[config.mk]
export PLATFORM = ihp-sg13g2
export DESIGN_NAME = reset_sequencer
export DESIGN_NICKNAME = d
export VERILOG_FILES = /design/src/rtl/reset_sequencer.sv
export SDC_FILE = /design/constraint.sdc
export NUM_CORES = 1
export LEC_CHECK = 0
export BUFFER_PORTS_ARGS = -buffer_cell sg13g2_buf_2
export CORE_AREA = 18 18 81 84
export DETAILED_ROUTE_END_ITERATION = 6
export DIE_AREA = 0 0 99 102
export GPL_TIMING_DRIVEN = 1
export HOLD_SLACK_MARGIN = 0.06
export PLACE_DENSITY = 0.77
export SLEW_MARGIN = 5
export SYNTH_ARGS = -nofsm -noshare
export SYNTH_HDL_FRONTEND = slang
export SYNTH_SLANG_ARGS = --single-unit
[constraint.sdc]
create_clock -name clk -period 1.5 [get_ports clk]
set_input_delay 0.075 -clock clk [delete_from_list [all_inputs] [get_ports clk]]
set_output_delay 0.075 -clock clk [all_outputs]
set_load 0.01 [all_outputs]
[src/rtl/reset_sequencer.sv]
// -----------------------------------------------------------------------------
// reset_sequencer
// Power-up / re-reset controller between the clock CCC and the Murax SoC.
// It waits for a PLL lock that stays high for LOCK_CYCLES cycles, then holds
// both resets for HOLD_CYCLES cycles. It releases the peripheral reset first and
// the core reset STAGGER_CYCLES cycles later. It re-sequences on lock loss, on a
// software request and, as a build option, on a watchdog timeout. It also keeps
// a record of what caused the last sequence.
//
// Build option:
//   RESET_SEQ_WATCHDOG_EN - when defined, builds a 32-bit watchdog that counts
//                           only in RUN. When it is not defined, wdt_kick is
//                           ignored and rst_cause never reads 3.
//
// Ports:
//   clk          in   main clock (CCC GL0)
//   reset        in   synchronous active-high reset, forces WAIT_LOCK
//   pll_lock     in   CCC lock, already synchronised to clk
//   sw_rst_req   in   single-cycle software reset request (honoured in RUN)
//   wdt_kick     in   single-cycle watchdog kick
//   periph_reset out  active-high reset to peripherals
//   core_reset   out  active-high reset to the core
//   ready        out  high only in RUN
//   rst_cause    out  0 power-on, 1 lock loss, 2 software, 3 watchdog
//   state_o      out  current state encoding (debug / LED)
// All outputs are registers loaded from next-state values.
// -----------------------------------------------------------------------------
module reset_sequencer #(
    parameter int unsigned      LOCK_CYCLES    = 1024,
    parameter int unsigned      HOLD_CYCLES    = 256,
    parameter int unsigned      STAGGER_CYCLES = 16,
    parameter longint unsigned  WDT_CYCLES     = 64'd50000000,
    parameter int unsigned      CNT_W          = 16
) (
    input  logic       clk,
    input  logic       reset,
    input  logic       pll_lock,
    input  logic       sw_rst_req,
    input  logic       wdt_kick,
    output logic       periph_reset,
    output logic       core_reset,
    output logic       ready,
    output logic [1:0] rst_cause,
    output logic [2:0] state_o
);

    typedef enum logic [2:0] {
        ST_WAIT_LOCK = 3'd0,
        ST_STABLE    = 3'd1,
        ST_HOLD      = 3'd2,
        ST_PERIPH    = 3'd3,
        ST_RUN       = 3'd4
    } state_e;

    localparam logic [1:0] CAUSE_POR  = 2'd0;
    localparam logic [1:0] CAUSE_LOCK = 2'd1;
    localparam logic [1:0] CAUSE_SW   = 2'd2;
    localparam logic [1:0] CAUSE_WDT  = 2'd3;

    // Terminal counts: the counter is compared against N-1 so that N cycles are
    // spent in the state, and N = 1 means exactly one cycle.
    localparam logic [CNT_W-1:0] LOCK_LAST = CNT_W'(LOCK_CYCLES - 1);
    localparam logic [CNT_W-1:0] HOLD_LAST = CNT_W'(HOLD_CYCLES - 1);
    localparam logic [CNT_W-1:0] STAG_LAST = CNT_W'(STAGGER_CYCLES - 1);
    localparam logic [CNT_W-1:0] CNT_ZERO  = {CNT_W{1'b0}};
    localparam logic [CNT_W-1:0] CNT_ONE   = {{(CNT_W-1){1'b0}}, 1'b1};
    localparam logic [31:0]      WDT_LAST  = 32'(WDT_CYCLES - 64'd1);

    state_e           state_q, state_d;
    logic [CNT_W-1:0] cnt_q, cnt_d;
    logic [1:0]       cause_q, cause_d;
    logic             periph_q, periph_d;
    logic             core_q, core_d;
    logic             ready_q, ready_d;
    logic             wdt_timeout_s;

`ifdef RESET_SEQ_WATCHDOG_EN
    logic [31:0] wdt_q, wdt_d;

    // Watchdog terminal condition: a kick in the terminal cycle prevents the timeout.
    always_comb begin
        wdt_timeout_s = (state_q == ST_RUN) && !wdt_kick && (wdt_q == WDT_LAST);
    end

    // The watchdog counts only while RUN is held and clears on a kick or on any other state.
    always_comb begin
        wdt_d = 32'd0;
        if ((state_q == ST_RUN) && (state_d == ST_RUN)) begin
            if (wdt_kick) begin
                wdt_d = 32'd0;
            end else begin
                wdt_d = wdt_q + 32'd1;
            end
        end else begin
            wdt_d = 32'd0;
        end
    end

    // Watchdog counter register.
    always_ff @(posedge clk) begin
        if (reset) begin
            wdt_q <= 32'd0;
        end else begin
            wdt_q <= wdt_d;
        end
    end
`else
    logic [1:0] unused_wdt_s;

    // Without the watchdog, the kick input and the timeout constant go unused.
    always_comb begin
        unused_wdt_s  = {wdt_kick, WDT_LAST[0]};
        wdt_timeout_s = 1'b0;
    end
`endif

    // State, counter, cause and output registers.
    always_ff @(posedge clk) begin
        if (reset) begin
            state_q  <= ST_WAIT_LOCK;
            cnt_q    <= CNT_ZERO;
            cause_q  <= CAUSE_POR;
            periph_q <= 1'b1;
            core_q   <= 1'b1;
            ready_q  <= 1'b0;
        end else begin
            state_q  <= state_d;
            cnt_q    <= cnt_d;
            cause_q  <= cause_d;
            periph_q <= periph_d;
            core_q   <= core_d;
            ready_q  <= ready_d;
        end
    end

    // Next-state logic. The event priority is lock loss, then software request,
    // then watchdog.
    always_comb begin
        state_d = state_q;
        cnt_d   = CNT_ZERO;
        cause_d = cause_q;
        case (state_q)
            ST_WAIT_LOCK: begin
                if (pll_lock) begin
                    state_d = ST_STABLE;
                end else begin
                    state_d = ST_WAIT_LOCK;
                end
            end
            ST_STABLE: begin
                // The core is still in reset here, so a lock drop does not count as a new cause.
                if (!pll_lock) begin
                    state_d = ST_WAIT_LOCK;
                end else if (cnt_q == LOCK_LAST) begin
                    state_d = ST_HOLD;
                end else begin
                    cnt_d = cnt_q + CNT_ONE;
                end
            end
            ST_HOLD: begin
                if (!pll_lock) begin
                    state_d = ST_WAIT_LOCK;
                    cause_d = CAUSE_LOCK;
                end else if (cnt_q == HOLD_LAST) begin
                    state_d = ST_PERIPH;
                end else begin
                    cnt_d = cnt_q + CNT_ONE;
                end
            end
            ST_PERIPH: begin
                if (!pll_lock) begin
                    state_d = ST_WAIT_LOCK;
                    cause_d = CAUSE_LOCK;
                end else if (cnt_q == STAG_LAST) begin
                    state_d = ST_RUN;
                end else begin
                    cnt_d = cnt_q + CNT_ONE;
                end
            end
            ST_RUN: begin
                if (!pll_lock) begin
                    state_d = ST_WAIT_LOCK;
                    cause_d = CAUSE_LOCK;
                end else if (sw_rst_req) begin
                    state_d = ST_HOLD;
                    cause_d = CAUSE_SW;
                end else if (wdt_timeout_s) begin
                    state_d = ST_HOLD;
                    cause_d = CAUSE_WDT;
                end else begin
                    state_d = ST_RUN;
                end
            end
            default: begin
                state_d = ST_WAIT_LOCK;
            end
        endcase
    end

    // Output decode from next state, so the outputs change on the same edge as the state.
    always_comb begin
        periph_d = 1'b1;
        core_d   = 1'b1;
        ready_d  = 1'b0;
        case (state_d)
            ST_PERIPH: begin
                periph_d = 1'b0;
            end
            ST_RUN: begin
                periph_d = 1'b0;
                core_d   = 1'b0;
                ready_d  = 1'b1;
            end
            default: begin
                periph_d = 1'b1;
                core_d   = 1'b1;
                ready_d  = 1'b0;
            end
        endcase
    end

    assign periph_reset = periph_q;
    assign core_reset   = core_q;
    assign ready        = ready_q;
    assign rst_cause    = cause_q;
    assign state_o      = state_q;

endmodule

==> results.yml <==
drt:
  wl_metal2_mm: 1.68
  ant_nets: 0
  vias: 937
  drt-pass1-iter-count: 4
  wl_metal4_um: 92
  drt-vias-per-instance: 5.58
  routed_wl_mm: 3.09
  post_drt_wl_per_cell_um: 18.4
  metal3_length_mm: 1.31
  top_layer: "Metal4"
  drc: 0
  drt_iter0_drc: 88
clock_tree:
  cts-root-buf: "buf_2"
  clk_path_buf_depth: 2
  clkTransAtPathRegs_ns: 0.07
  clk_latency_ns: 0.19
  cts.sinks: 23
  cts_buffers: 5
  cts_resized: 0
  htree_levels: 2
  cts_tree: "built"
finish:
  area_delta_synth_final_pct: 15.2
  drive_gt1_frac: 0.125
  antennaDiodeCount: 0
  final_cell_mix: "dfrbpq_1 (23), tiehi (23), nor2_1 (22), buf_2 (16), nand2_1 (11)"
  fin_nets: 174
  fin_area_sq_um: 2470
synthesis:
  synth_warnings: 1
  ys_ff_latch: 23
  avgSynthCellArea_sq_um: 16.9
  ys_seq_area_frac: 0.525
  synth.cell_area_sq_um: 2140
  synth_cell_types: 27
  syn_inst: 127
pwr:
  ir_drop_v: 0.00283
  power.density_nw_per_um2: 422
  p_leak_nw: 105
  p_total_mw: 1.04
floorplanning:
  rows: 17
  start_util: 0.535
  io_pins: 13
  core-area_sq_um: 4010
  nWellTaps: 0
  dieArea_sq_um: 10100
  die_h_um: 102
  die-width_um: 99
critical_path:
  cp_max_fo: 6
  crit_required_ns: 1.58
  cpPeakStageDelay_ns: 0.24
  cp-startpoint: "cnt_q[0]"
  arrival_ns: 1.35
  cp_slowest_cell: "dfrbpq_1"
  crit_type: "reg2reg"
  ff2ff_setup_slack_ns: 0.23
  worstSetupStartpointType: "register"
  r2r-start: "cnt_q[0]"
  endpoint_kind: "register"
  path_cells: "nand4_1 > buf_1 > nor2_1 > and3_1 > nand2_1 > xor2_1 > nor2_1"
  cpMostUsedCell: "nor2_1"
sta:
  drv_fanout: 0
  rsz0062_at_grt: "false"
  period_share: 0.849
  setup_slack_ns: 0.227
  clock_skew_ns: 0.00445
  slew_headroom: 0.934
  min_period_ns: 1.27
  slew_viol_final: 0
  setup_viol: 0
  tightest_slew_ns: 0.165
  fin_tns_setup_ns: 0
  max_freq_mhz: 785
  hold_violations: 0
placement:
  gp_congestion: 0.443
  dpl_worst_slack_ns: 0.245
  port_buffers: 11
  placed_area_sq_um: 2400
  dp_hpwl_mm: 2.45
global_routing:
  track_usage: 0.0496
  first_global_vias: 948
  grt_max_degree: 9
  grt_overflow: 0
  grt_pass1_wl_mm: 5.57
  antenna_found_initial: 0
hold_path:
  hold_class: "in2reg"
  holdCritStartpoint: "sw_rst_req"
outcome:
  outcome: "completed"
run:
  max_cap_violations: 0
==> worst max-delay path, delay by kind of cell, from the launching register on <==
family | cells | cell delay (ns)
and+or+nand+nor | 5 | 0.65
DFF | 1 | 0.24
buffers and inverters | 1 | 0.17
xor gates and xnor gates | 1 | 0.11
==> report_power, final <==
part / switching, mW / internal (mW)
clock: 0.120 / 0.0687
sequential: 0.00348 / 0.818
combinational: 0.0215 / 0.0101
==> synthesized netlist by cell type, drive strengths merged <==
cell | instances | area share
and3 | 3 | 0.018
mux2 | 1 | 0.0085
nand2b | 5 | 0.021
xor2 | 8 | 0.054
nor3 | 8 | 0.037
nand4 | 6 | 0.030
dfrbpq | 23 | 0.53
tiehi | 1 | 0.0034
buf | 4 | 0.017
o21ai | 2 | 0.0085
nand2 | 11 | 0.037
a22oi | 2 | 0.010
or4 | 4 | 0.028
inv | 6 | 0.015
nor2 | 23 | 0.080
nand3 | 6 | 0.025
nor4 | 2 | 0.015
xnor2 | 6 | 0.041
and2 | 1 | 0.0042
nor2b | 1 | 0.0042
a21oi | 4 | 0.017
==> registers in the layout (all words and copies together) (netlist names) <==
name          count
cnt_q            16
core_reset        1
periph_reset      1
rst_cause         2
state_o           3
==> area by class of cell <==
type / instances / area [sq um]
sequential: 23 / 1130
fill: 206 / 1540
inverter: 6 / 32.7
clock buffer: 5 / 45.4
clock inverter: 1 / 5.44
tie: 23 / 167
multi-input combinational: 93 / 942
timing repair buffer: 17 / 152
==> final timing paths <==
path,end,cells after the start
worst max register to register,cnt_q[9],7
worst min register to register,rst_cause[1],2
worst min-delay path,rst_cause[1],3
worst max-delay path,cnt_q[9],7
==> metrics by stage <==
stage / hold WS [ns] / instances / util
2_1_floorplan: 0.128 / 149 / -
3_3_place_gp: 0.233 / 161 / 0.600
3_5_place_dp: 0.237 / 161 / 0.600
4_1_cts: 0.0900 / 168 / 0.616
5_1_grt: 0.0935 / 168 / 0.616
6_report: 0.0900 / 168 / 0.616
==> layer usage <==
layer   up-vias  global-route usage
Metal5        -                   0
Metal2      404               0.135
Metal1      509                   -
Metal3       24              0.0702
Metal4        0                   0
==> logic make-up after synthesis <==
family / Yosys count / share of synthesized area
muxes: 1 / 0.00846
DFF: 23 / 0.525
other: 1 / 0.00338
buffers and inverters: 10 / 0.0322
xor gates and xnor gates: 14 / 0.0948
AOI/OAI and AO/OA: 8 / 0.0355
and+or+nand+nor: 70 / 0.300
==> what timing repair did <==
action / CTS / global route
hold buffers: 1 / 0
setup buffers: 0 / 0
hold endpoints to repair: 2 / 0
Note: power is estimated with default switching activity, not from simulation.
